**config.mk**
```make
export PLATFORM = asap7
export DESIGN_NAME = alu_cmd_sequencer_flat
export DESIGN_NICKNAME = d
export VERILOG_FILES = /design/src/rtl/alu_cmd_sequencer_if.sv /design/src/rtl/alu_cmd_sequencer.sv /design/src/flat_wrapper.sv
export SDC_FILE = /design/constraint.sdc
export NUM_CORES = 1
export LEC_CHECK = 0
export BUFFER_PORTS_ARGS = -buffer_cell BUFx3_ASAP7_75t_R
export CORE_ASPECT_RATIO = 0.7
export CORE_MARGIN = 2
export CORE_UTILIZATION = 52
export CORNER = BC
export CTS_BUF_LIST = BUFx16f_ASAP7_75t_R
export DETAILED_ROUTE_END_ITERATION = 10
export PLACE_DENSITY = 0.94
export SETUP_SLACK_MARGIN = 15.0
export SLEW_MARGIN = 10
export SYNTH_ARGS = -nofsm -noshare
export SYNTH_HDL_FRONTEND = slang
export SYNTH_SLANG_ARGS = --single-unit
```
**constraint.sdc**
```tcl
# times in ps, capacitances in fF
create_clock -name clk -period 170 [get_ports clk]
set_input_delay 25.5 -clock clk [delete_from_list [all_inputs] [get_ports clk]]
set_output_delay 25.5 -clock clk [all_outputs]
set_load 2 [all_outputs]
```
**src/rtl/alu_cmd_sequencer_if.sv**
```systemverilog
// Command/response bundle for alu_cmd_sequencer.
//   master : command source and response consumer (drives cmd_*, rsp_ready)
//   slave  : the sequencer (drives cmd_ready, rsp_*)
// Signals:
//   cmd_valid/cmd_ready     command handshake
//   cmd_func, cmd_a, cmd_b  ALU function code and operands
//   rsp_valid/rsp_ready     response handshake
//   rsp_data, rsp_flags     captured ALU result and {Shift, CMP, Logic, Arith, Carry}
//   rsp_err                 command carried an illegal function code
interface alu_cmd_sequencer_if #(
   parameter int N = 16
);
   logic         cmd_valid;
   logic         cmd_ready;
   logic [3:0]   cmd_func;
   logic [N-1:0] cmd_a;
   logic [N-1:0] cmd_b;
   logic         rsp_valid;
   logic         rsp_ready;
   logic [N-1:0] rsp_data;
   logic [4:0]   rsp_flags;
   logic         rsp_err;

   modport master (
      output cmd_valid, cmd_func, cmd_a, cmd_b, rsp_ready,
      input  cmd_ready, rsp_valid, rsp_data, rsp_flags, rsp_err
   );

   modport slave (
      input  cmd_valid, cmd_func, cmd_a, cmd_b, rsp_ready,
      output cmd_ready, rsp_valid, rsp_data, rsp_flags, rsp_err
   );
endinterface

```
**src/rtl/alu_cmd_sequencer.sv**
```systemverilog
// Issue stage for the registered ALU: accepts one command at a time, drives the
// ALU inputs, waits the ALU latency, captures result/flags and returns them.
// Illegal function codes (4'hE, 4'hF) are answered with rsp_err and never issued.
// Ports:
//   clk, rst_n        clock (rising edge), asynchronous active-low reset
//   bus (slave)       command/response handshakes, see alu_cmd_sequencer_if
//   alu_func/a/b      registered drive to the ALU
//   alu_out/flags     ALU result and {Shift, CMP, Logic, Arith, Carry}
//   busy              high whenever the FSM is not in IDLE
//   cmd_count         completed-response counter, only with ALU_SEQ_CNT_EN
// Optional feature macro: ALU_SEQ_CNT_EN
//
// state  | meaning
// S_IDLE | cmd_ready high, waiting for a command
// S_WAIT | ALU inputs held, counting down the ALU latency
// S_RESP | response presented, waiting for rsp_ready
module alu_cmd_sequencer #(
   parameter int N       = 16,
   parameter int ALU_LAT = 1
) (
   input  logic                 clk,
   input  logic                 rst_n,
   alu_cmd_sequencer_if.slave   bus,
   output logic [3:0]           alu_func,
   output logic [N-1:0]         alu_a,
   output logic [N-1:0]         alu_b,
   input  logic [N-1:0]         alu_out,
   input  logic [4:0]           alu_flags,
   output logic                 busy
`ifdef ALU_SEQ_CNT_EN
   ,
   output logic [15:0]          cmd_count
`endif
);

   localparam logic [3:0] LAT = 4'(ALU_LAT);

   typedef enum logic [1:0] {
      S_IDLE = 2'd0,
      S_WAIT = 2'd1,
      S_RESP = 2'd2
   } state_t;

   state_t       state;
   logic [3:0]   wait_cnt;
   logic         cmd_ready_q;
   logic         rsp_valid_q;
   logic [N-1:0] rsp_data_q;
   logic [4:0]   rsp_flags_q;
   logic         rsp_err_q;
   logic         illegal;

   assign illegal       = (bus.cmd_func > 4'd13);
   assign bus.cmd_ready = cmd_ready_q;
   assign bus.rsp_valid = rsp_valid_q;
   assign bus.rsp_data  = rsp_data_q;
   assign bus.rsp_flags = rsp_flags_q;
   assign bus.rsp_err   = rsp_err_q;

   always_ff @(posedge clk or negedge rst_n) begin
      if (!rst_n) begin
         state       <= S_IDLE;
         wait_cnt    <= 4'd0;
         cmd_ready_q <= 1'b1;
         rsp_valid_q <= 1'b0;
         rsp_data_q  <= '0;
         rsp_flags_q <= 5'd0;
         rsp_err_q   <= 1'b0;
         alu_func    <= 4'd0;
         alu_a       <= '0;
         alu_b       <= '0;
         busy        <= 1'b0;
      end else begin
         case (state)
            S_IDLE: begin
               if (bus.cmd_valid) begin
                  cmd_ready_q <= 1'b0;
                  busy        <= 1'b1;
                  if (illegal) begin
                     rsp_err_q   <= 1'b1;
                     rsp_data_q  <= '0;
                     rsp_flags_q <= 5'd0;
                     rsp_valid_q <= 1'b1;
                     state       <= S_RESP;
                  end else begin
                     alu_func <= bus.cmd_func;
                     alu_a    <= bus.cmd_a;
                     alu_b    <= bus.cmd_b;
                     wait_cnt <= LAT;
                     state    <= S_WAIT;
                  end
               end
            end
            S_WAIT: begin
               // Counter is loaded with ALU_LAT on accept, so the zero test
               // lands one edge after the ALU output became valid.
               if (wait_cnt == 4'd0) begin
                  rsp_data_q  <= alu_out;
                  rsp_flags_q <= alu_flags;
                  rsp_err_q   <= 1'b0;
                  rsp_valid_q <= 1'b1;
                  state       <= S_RESP;
               end else begin
                  wait_cnt <= wait_cnt - 4'd1;
               end
            end
            S_RESP: begin
               if (bus.rsp_ready) begin
                  rsp_valid_q <= 1'b0;
                  cmd_ready_q <= 1'b1;
                  busy        <= 1'b0;
                  state       <= S_IDLE;
               end
            end
            default: begin
               state       <= S_IDLE;
               cmd_ready_q <= 1'b1;
               rsp_valid_q <= 1'b0;
               busy        <= 1'b0;
            end
         endcase
      end
   end

`ifdef ALU_SEQ_CNT_EN
   logic [15:0] cmd_count_q;

   assign cmd_count = cmd_count_q;

   always_ff @(posedge clk or negedge rst_n) begin
      if (!rst_n) begin
         cmd_count_q <= 16'd0;
      end else if (rsp_valid_q && bus.rsp_ready) begin
         cmd_count_q <= cmd_count_q + 16'd1;
      end
   end
`endif

endmodule
```
**src/flat_wrapper.sv**
```systemverilog
// flat-port wrapper written by rule: the top's interface ports become plain ports
module alu_cmd_sequencer_flat 
#(
   parameter int N       = 16,
   parameter int ALU_LAT = 1
)
  (clk, rst_n, alu_func, alu_a, alu_b, alu_out, alu_flags, busy, bus_cmd_valid, bus_cmd_func, bus_cmd_a, bus_cmd_b, bus_rsp_ready, bus_cmd_ready, bus_rsp_valid, bus_rsp_data, bus_rsp_flags, bus_rsp_err);
  alu_cmd_sequencer_if #(.N(N)) bus_i ();
  input  logic clk;
  input  logic rst_n;
  output logic [3:0] alu_func;
  output logic [N-1:0] alu_a;
  output logic [N-1:0] alu_b;
  input  logic [N-1:0] alu_out;
  input  logic [4:0] alu_flags;
  output logic busy;
  input wire logic [$bits(bus_i.cmd_valid)-1:0] bus_cmd_valid;
  input wire logic [$bits(bus_i.cmd_func)-1:0] bus_cmd_func;
  input wire logic [$bits(bus_i.cmd_a)-1:0] bus_cmd_a;
  input wire logic [$bits(bus_i.cmd_b)-1:0] bus_cmd_b;
  input wire logic [$bits(bus_i.rsp_ready)-1:0] bus_rsp_ready;
  output wire logic [$bits(bus_i.cmd_ready)-1:0] bus_cmd_ready;
  output wire logic [$bits(bus_i.rsp_valid)-1:0] bus_rsp_valid;
  output wire logic [$bits(bus_i.rsp_data)-1:0] bus_rsp_data;
  output wire logic [$bits(bus_i.rsp_flags)-1:0] bus_rsp_flags;
  output wire logic [$bits(bus_i.rsp_err)-1:0] bus_rsp_err;
  assign bus_i.cmd_valid = bus_cmd_valid;
  assign bus_i.cmd_func = bus_cmd_func;
  assign bus_i.cmd_a = bus_cmd_a;
  assign bus_i.cmd_b = bus_cmd_b;
  assign bus_i.rsp_ready = bus_rsp_ready;
  assign bus_cmd_ready = bus_i.cmd_ready;
  assign bus_rsp_valid = bus_i.rsp_valid;
  assign bus_rsp_data = bus_i.rsp_data;
  assign bus_rsp_flags = bus_i.rsp_flags;
  assign bus_rsp_err = bus_i.rsp_err;
  alu_cmd_sequencer #(.N(N), .ALU_LAT(ALU_LAT)) u_core (.clk(clk), .rst_n(rst_n), .bus(bus_i), .alu_func(alu_func), .alu_a(alu_a), .alu_b(alu_b), .alu_out(alu_out), .alu_flags(alu_flags), .busy(busy));
endmodule
```
==> results of run 1 <==
==> placed cells by master (no fill, tap or decap), types with 2 or more instances in the layout <==
| cell type | n |
|---|---|
| OR4x1 | 3 |
| INVx2 | 4 |
| OA21x2 | 21 |
| BUFx6f | 14 |
| NAND3x1 | 2 |
| DFFASRHQNx1 | 67 |
| AO32x1 | 3 |
| INVx3 | 3 |
| OA22x2 | 3 |
| BUFx4f | 2 |
| AO21x1 | 8 |
| BUFx16f | 9 |
| OR3x1 | 3 |
| AND4x1 | 23 |
| INVx1 | 68 |
| AND3x1 | 35 |
| NAND2x1 | 2 |
| BUFx3 | 135 |
| TIEHIx1 | 67 |
| AO21x2 | 49 |
==> area by class of cell <==
| type | count | area [um^2] |
|---|---|---|
| Fill cell | 405 | 22.0 |
| Tie cell | 67 | 2.93 |
| Sequential cell | 67 | 25.4 |
| Timing Repair Buffer | 152 | 14.2 |
| Tap cell | 58 | 1.69 |
| Clock inverter | 5 | 0.306 |
| Inverter | 70 | 3.12 |
| Clock buffer | 9 | 2.89 |
| Multi-Input combinational cell | 165 | 17.2 |
==> logic make-up (layout without fill, tap and decap cells) <==
family	count (synthesis)	count (layout)	share of synthesized area (%)
AO/OA/AOI/OAI	90	90	19.7
buffers and inverters	96	236	12.2
flip-flops	67	67	52.3
other	1	67	0.0901
AND/OR/NAND/NOR	75	75	15.7
==> per-stage QoR <==
step           power [W]  util (%)
2_1_floorplan    0.00230         -
3_3_place_gp     0.00280      70.2
3_5_place_dp     0.00284      70.2
4_1_cts          0.00365      75.0
5_1_grt          0.00378      75.5
6_report         0.00366      75.5
==> worst max-delay path, cell delays in order, from the launching register on <==
cell         delay [ps]
DFFASRHQNx1          53
BUFx3                24
OR5x1                35
BUFx6f               20
AO22x1               19
==> routing by layer <==
metal  part of all wire [%]  global-route usage, %
M5                      6.6                   3.41
M7                        0                      0
M4                       16                   5.28
M6                        0                      0
M3                       44                   14.3
M2                       33                   16.3
==> worst paths after layout <==
| check | from | to | slack, ps |
|---|---|---|---|
| setup / recovery | u_core.state[0]$_DFFE_PN0P_ | u_core.bus.rsp_err$_DFFE_PN0P_ | 10 |
| hold reg to reg | u_core.bus.rsp_valid$_DFFE_PN0P_ | u_core.bus.rsp_valid$_DFFE_PN0P_ | 48 |
| setup reg to reg | u_core.state[0]$_DFFE_PN0P_ | u_core.bus.rsp_err$_DFFE_PN0P_ | 10 |
| max in group asynchronous | rst_n | u_core.alu_a[1]$_DFFE_PN0P_ | 118 |
| min in group clk | bus_cmd_func[1] | u_core.alu_func[1]$_DFFE_PN0P_ | 5 |
| hold / removal | rst_n | u_core.bus.rsp_valid$_DFFE_PN0P_ | 0.02 |
==> power groups by stage <==
stage,Sequential (W),Combinational [W],Clock (W)
global route,0.00108,0.00193,0.000772
CTS,0.00107,0.00184,0.000751
floorplan,0.00107,0.00123,0
finish,0.00107,0.00185,0.000746
global placement,0.00107,0.00173,0
detailed placement,0.00108,0.00176,0
==> state kept, by name, indices dropped and copies added, names as in the netlist <==
| name | cells |
|---|---|
| u_core.bus.rsp_data | 16 |
| u_core.bus.rsp_valid | 1 |
| u_core.bus.rsp_err | 1 |
| u_core.alu_func | 4 |
| u_core.bus.cmd_ready | 1 |
| u_core.bus.rsp_flags | 5 |
| u_core.alu_a | 16 |
| u_core.wait_cnt | 4 |
| u_core.busy | 1 |
| u_core.state | 2 |
| u_core.alu_b | 16 |
==> timing repair <==
item | in CTS | in global routing
setup buffers | 7 | 2
endpoints found under the setup margin | 61 | 59
hold endpoints to repair | 14 | 0
pin swaps | 5 | 2
cloned | 1 | 2
hold buffers | 1 | 0
gates resized for setup | 8 | 5
==> metrics.txt, run 1 <==
status=finished clean; number of global-route vias before repair=3651; Hold Slack=0.0223 ps; Global Route Usage Sum=7.93%; top_reg_cell synth=DFFASRHQNx1; mean post-synth cell area=0.148 um^2; Max Buffers Root-to-Sink=2; Pleak=35.0 nW; synthesized cell area=48.5 um^2; combinational power share=50.6%; period utilization=94.0%; Worst Setup Start Kind=register; Nets=593; RSZ-0062 raised after global routing=true; Setup violations, final=0; switching share of power=33.4%; top cell type's share of synthesized area=52.3%; synth unique cells=33; DP Worst Slack=4.58 ps; dominant cells by area after synthesis=DFFASRHQNx1 (52%), AO21x2 (10%), AND3x1 (6.3%); drt wl/cell=2.12 um; DP HPWL=946 um; Final ANT Viol Nets=0; worst rel slew slack=82.7%; Synth Instances=329; sequential fraction of the synthesis area=52.3%; Sw Pwr=0.00122 W; H-tree depth=3; die extent in x=15.5 um; Placed Instances=566; DR pass1 iterations=4; CTS Buf Count=9; Post-synth top cells=INVx1 (68), DFFASRHQNx1 (67), AO21x2 (49); Area after DPL=62.9 um^2; Core Rows=29; Hold Violations, Final=0; max-slew violation count=0; global-route wire length before repair=1.92 mm; hold crit path type=input port to asynchronous set/reset pin; CP Max Fanout=11; TritonCTS clock tree=built; top-count cell post-synth=INVx1; worst slew pin tran=55.2 ps; Final Non-Filler Cells=593; Worst EP arrival=189 ps; Worst EP required=199 ps; Core Region=89.6 um^2; design area=67.7 um^2; DR vias/cell=6.56; Antenna Cells=0; Peak supply drop=0.0144 V; M3 routed WL=558 um; layout cell share with drive strength beyond 1=46.4%; Max Cap Viol=0; design internal power=0.00244 W; GRT overflow=0; Crit Path Category=register to register; Flop pwr share=29.1%; FF+latch count, synth=67; Die Area=188 um^2; fmax=6.25 GHz; Detailed Route Iter0 Violations=119; GPL Wtd Cong=0.559; M2 wire length=412 um; reg2reg path depth=4; Starting Density=54.1%; nature of the critical path endpoint=register; largest net degree at the start of global routing=34; power per cell area=54200 mW/mm^2; DRC errors left=0; routed vias=3889; die height=12.1 um; Async SR Flop Fraction=100%; Buffers on Ports=121; Clock transition at path regs=9 ps; CTS Sinks=67; Total Wirelength=1.26 mm; final setup margin=10.1 ps; clock latency at the later pin of the worst-skew pair=37 ps; root buffer cell=BUFx16f; Synth area leader=DFFASRHQNx1; TNS Setup=0 ps; Final min period=160 ps; clock skew=3.89 ps; Synth warnings=1; area delta synth->final=39.4%; M4 WL=204 um; clock network power share=20.4%; IO Pins=122
Note: power is estimated with default switching activity, not from simulation.
==> run 2, diff against run 1 <==
RECOVER_POWER = 100   (was not set)
==> run 2 against run 1 <==
Sequential power about the same. Non-clock buffer count is the same. Clock power about the same. Worst setup slack worse by 2.2 ps. Sequential cell count unchanged. Cell area decreased by 1.6%. Wire length up 0.16%. First-iteration DRC count rose by 3.4%. Combinational power down 6%. Total power fell by 3.2%. Critical path depth unchanged. Sequential share of layout area is 0.62 points higher. Critical path type unchanged. Largest power group unchanged.
==> metrics.txt, run 2 (synthesis results as in run 1) <==
IO Pins=122; worst path bufs/invs=2; max-slew violation count=0; GRT overflow=0; Worst EP required=191 ps; Setup violations, final=0; power per cell area=53300 mW/mm^2; DR vias/cell=6.55; Max Cap Viol=0; status=finished clean; Pleak=33.4 nW; GPL Wtd Cong=0.559; Clock transition at path regs=9 ps; H-tree depth=3; DP HPWL=946 um; root buffer cell=BUFx16f; worst path cell trace=BUFx2, INVx3, AND4x1, AO21x2; Total Wirelength=1.26 mm; DRC errors left=0; CTS Sinks=67; Max Buffers Root-to-Sink=2; Top delay family on crit path=flip-flops; DR pass1 iterations=4; CP max stage delay=52 ps; Detailed Route Iter0 Violations=123; Antenna Cells=0; Die Area=188 um^2; die extent in x=15.5 um; nature of the critical path endpoint=register; Crit Path Category=register to register; Core Region=89.6 um^2; commonest non-fill, non-tap cells in the layout=BUFx2 (69), BUFx3 (69), INVx1 (68), DFFASRHQNx1 (67), TIEHIx1 (67); clock skew=3.89 ps; RSZ-0062 raised after global routing=true; Final min period=162 ps; Global Route Usage Sum=7.93%; number of global-route vias before repair=3651; area delta synth->final=37.1%; clock latency at the later pin of the worst-skew pair=37 ps; drt wl/cell=2.12 um; period utilization=95.3%; Starting Density=54.1%; Worst Setup Start Kind=register; Buffers on Ports=121; CTS Buf Count=9; hold crit path type=input port to asynchronous set/reset pin; TNS Setup=0 ps; Peak supply drop=0.0141 V; Final Util=74.3%; die height=12.1 um; fmax=6.17 GHz; fillers=436; layout cell share with drive strength beyond 1=46.2%; Final ANT Viol Nets=0; worst rel slew slack=65.2%; TritonCTS clock tree=built; PnR Total Power=0.00355 W; slowest CP cell=DFFASRHQNx1; routed vias=3883; worst slew pin tran=111 ps; CP Max Fanout=25; Nets=593; largest net degree at the start of global routing=34; Worst EP arrival=183 ps; Hold Violations, Final=0; global-route wire length before repair=1.92 mm; Core Rows=29
-- run 2: changes by cell type in the layout (fill, tap and decap cells not counted) --
cell | previous run | this run
AND4x1 | 23 | 24
BUFx4f | 2 | 1
BUFx3 | 135 | 69
AND4x2 | 1 | 0
BUFx6f | 14 | 13
BUFx2 | 1 | 69
-- run 2: routing by layer --
metal,global-route usage (%),vias up,wire length (um)
M7,0,-,0
M6,0,0,0
M5,3.41,0,77
M4,5.28,75,209
M3,14.3,337,560
M2,16.3,2036,413
M1,-,1435,-
-- run 2: final cells by class --
type                    instances  area [um^2]  share of cell area, %
clock buffers                   9         2.89                   4.34
clock inverters                 5        0.306                  0.460
inverters                      70         3.12                   4.69
multi-input cells             165         17.1                   25.8
flip-flops and latches         67         25.4                   38.2
well taps                      58         1.69                   2.54
tie cells                      67         2.93                   4.40
repair buffers                152         13.1                   19.6
-- run 2: final timing paths --
kind	slack, ps	start	endpoint	cells past startpoint
worst min register to register	48	u_core.bus.rsp_valid$_DFFE_PN0P_	u_core.bus.rsp_valid$_DFFE_PN0P_	2
worst max-delay path	8	u_core.state[0]$_DFFE_PN0P_	u_core.bus.rsp_data[0]$_DFFE_PN0P_	4
min in group clk	5	bus_cmd_func[1]	u_core.alu_func[1]$_DFFE_PN0P_	2
worst max register to register	8	u_core.state[0]$_DFFE_PN0P_	u_core.bus.rsp_data[0]$_DFFE_PN0P_	4
worst min-delay path	5	rst_n	u_core.bus.rsp_valid$_DFFE_PN0P_	2
max in group asynchronous	84	rst_n	u_core.alu_a[3]$_DFFE_PN0P_	3
-- run 2: per-stage QoR --
stage / cell area (um^2) / setup WS (ps) / hold slack (ps) / cells
after floorplan: 51.5 / 12.8 / -0.292 / 395
after global placement: 62.9 / 9.85 / 29.6 / 566
after detailed placement: 62.9 / 4.58 / 29.8 / 566
after CTS: 67.2 / 12.3 / 0.693 / 589
after global routing: 66.6 / 6.21 / 3.44 / 593
final: 66.6 / 7.94 / 4.71 / 593
-- run 2: power by group --
| group | leakage [nW] | total (W) | internal, W | switching, W |
|---|---|---|---|---|
| clock network | 3.11 | 0.000747 | 0.000489 | 0.000258 |
| logic | 22.7 | 0.00173 | 0.000876 | 0.000859 |
| registers | 7.60 | 0.00106 | 0.000969 | 0.0000955 |
| total | 33.4 | 0.00355 | 0.00233 | 0.00121 |
-- run 2: repair_timing --
item / in CTS / in global routing
hold endpoints to repair: 14 / 0
pin swaps: 5 / 2
hold buffers: 1 / 0
cloned: 1 / 2
resized for setup: 8 / 5
setup endpoints to repair: 61 / 59
setup buffers: 7 / 2
==> run 3, diff against run 2 <==
ABC_AREA = 1   (was not set)
CORE_MARGIN = not set   (was 2)
CTS_CLUSTER_SIZE = 30   (was not set)
PLACE_DENSITY = 0.93   (was 0.94)
==> run 3 against run 2 <==
Utilization increased by 4.5 points. Sequential share of layout area decreased by 2.5 points. Largest power group unchanged. Via count fell by 5.6%. Clock power is essentially flat.
==> metrics.txt, run 3 <==
status=finished clean; Total Wirelength=1.07 mm; Synth area leader=DFFASRHQNx1; Worst Setup Start Kind=register; TNS Setup=0 ps; Peak supply drop=0.0158 V; Max Cap Viol=0; power per cell area=56700 mW/mm^2; max-slew violation count=0; Synth warnings=1; M3 routed WL=539 um; Hold Violations, Final=0; FF+latch count, synth=67; area of the multi-input gates=20.9 um^2; IO Pins=122; Crit Path Category=register to register; clock skew=2.76 ps; sequential fraction of the synthesis area=51.7%; top_reg_cell synth=DFFASRHQNx1; Max Buffers Root-to-Sink=2; worst rel slew slack=61.3%; period utilization=99.4%; M4 Usage GRT=3.54%; top cell type's share of synthesized area=51.7%; Final ANT Viol Nets=0; Hold Slack=2.79 ps; Setup violations, final=0; busiest grt layer=M3; drt wl/cell=1.75 um; mean post-synth cell area=0.147 um^2; commonest non-fill, non-tap cell in the layout=INVx1; M2 wire length=328 um; Register Area=25.4 um^2; DP HPWL=775 um; GPL Wtd Cong=0.553; DR pass1 iterations=4; worst slew pin tran=124 ps; TritonCTS clock tree=built; commonest non-fill, non-tap cells in the layout=INVx1 (73), BUFx3 (71), DFFASRHQNx1 (67), TIEHIx1 (67), BUFx2 (65); Final min period=169 ps; CTS Buf Count=9; H-tree depth=3; Core Region=90.5 um^2; hold crit path type=input port to register; M4 WL=119 um; adder-cell share of the synthesized area=0%; GRT overflow=0; Post-synth top cells=INVx1 (70), NAND2x1 (70), DFFASRHQNx1 (67); DR vias/cell=5.99; dominant cells by area after synthesis=DFFASRHQNx1 (52%), NAND2x1 (12%), NAND3x1 (8.2%); Pleak=39.8 nW; global-route wire length before repair=1.59 mm; fmax=5.92 GHz; Compound-Gate Fraction of Synth Area=15.4%; Worst EP required=190 ps; Detailed Route Iter0 Violations=76; Antenna Cells=0; Synth Instances=335; area delta synth->final=45.2%; root buffer cell=BUFx16f; main combinational cell family by area after synthesis=simple AND/OR/NAND/NOR gates; number of global-route vias before repair=3555; GR Util M2=17.6%; Worst EP arrival=189 ps; die height=10.1 um; M3 Usage GRT=19.1%; nature of the critical path endpoint=register; Core Rows=29; Simple-Gate Fraction of Synth Area=23.7%; Global Route Usage Sum=9.18%; fillers=445; synth unique cells=19; CTS Sinks=67; clock latency at the later pin of the worst-skew pair=36 ps; die extent in x=13.6 um; Clock transition at path regs=9 ps; Buffers on Ports=121; layout cell share with drive strength beyond 1=42.8%; largest net degree at the start of global routing=35; routed vias=3666; Starting Density=54.3%; Nets=610; Die Area=138 um^2; DRC errors left=0; RSZ-0062 raised after global routing=true; xor-xnor portion of the synthesized cell area=0%; Async SR Flop Fraction=100%; synthesized cell area=49.1 um^2; CP Max Fanout=5
-- run 3: cell count changes in the layout (fill, tap and decap cells not counted), sizes merged, moves of 2 or more --
cell   previous run  this run
NAND2             3        72
AO21             57         3
AND3             36         1
OAI21             1        26
AND4             24         0
NAND3             3        25
OA21             21        36
NOR2              0         9
AOI21             0         5
AO32              3         0
INV              75        78
OA22              3         0
OR4               3         0
OR3               3         1
-- run 3: final cells by class --
cell class	count	area share, %
well taps	58	2.37
repair buffers	153	19.6
flip-flops and latches	67	35.6
clock inverters	7	0.511
clock buffers	9	4.05
tie cells	67	4.11
multi-input cells	180	29.3
inverters	71	4.38
-- run 3: critical path: stages (launching register included) --
cell         delay, ps
DFFASRHQNx1         46
BUFx3               20
NOR2x2              13
OAI21x1             16
BUFx3               20
NAND2x2             15
NOR2x1              11
NOR2x1               8
-- run 3: logic make-up (layout without fill, tap and decap cells) --
| kind of cell | Yosys count | after routing |
|---|---|---|
| simple gates | 110 | 110 |
| other cells | 1 | 67 |
| flops | 67 | 67 |
| compound gates | 70 | 70 |
| buf+inv | 87 | 240 |
-- run 3: power breakdown --
part / leakage, nW / switching, W / internal (W) / total [W]
Sequential: 7.79 / 0.000211 / 0.00100 / 0.00121
Combinational: 28.9 / 0.00113 / 0.000943 / 0.00208
Clock: 3.11 / 0.000259 / 0.000490 / 0.000748
-- run 3: metal layers --
layer | share of wire [%] | vias up
M7 | 0 | -
M6 | 0 | 0
M5 | 7.5 | 0
M4 | 11 | 86
M3 | 50 | 256
M2 | 31 | 1946
M1 | - | 1378
-- run 3: stage by stage --
step                worst slack (ps)  utilization (%)  total power [W]  std cells  area (um^2)
floorplan                      -6.10                -          0.00251        401         52.2
global placement                8.73             71.9          0.00311        581         65.0
detailed placement              5.65             71.9          0.00314        581         65.0
CTS                             6.29             76.2          0.00392        602         68.9
global route                   -2.58             78.8          0.00416        612         71.3
finish                         0.986             78.8          0.00404        612         71.3
-- run 3: worst paths after layout --
check	cells past startpoint	slack, ps	end	startpoint
setup / recovery	7	1	u_core.wait_cnt[1]$_DFFE_PN0P_	u_core.state[0]$_DFFE_PN0P_
hold / removal	2	3	u_core.alu_a[8]$_DFFE_PN0P_	bus_cmd_a[8]
setup reg to reg	7	1	u_core.wait_cnt[1]$_DFFE_PN0P_	u_core.state[0]$_DFFE_PN0P_
hold reg to reg	1	40	u_core.bus.cmd_ready$_DFFE_PN1P_	u_core.bus.cmd_ready$_DFFE_PN1P_
max in group asynchronous	3	76	u_core.alu_b[13]$_DFFE_PN0P_	rst_n
min in group asynchronous	2	17	u_core.bus.rsp_data[2]$_DFFE_PN0P_	rst_n
-- run 3: what timing repair did --
action                     in CTS  in global routing
setup buffers                   4                  4
gates cloned                    0                  6
hold endpoints to repair        8                  0
setup endpoints to repair      61                 63
hold buffers                    1                  0
resized for setup               3                 43
pin swaps                       1                  4
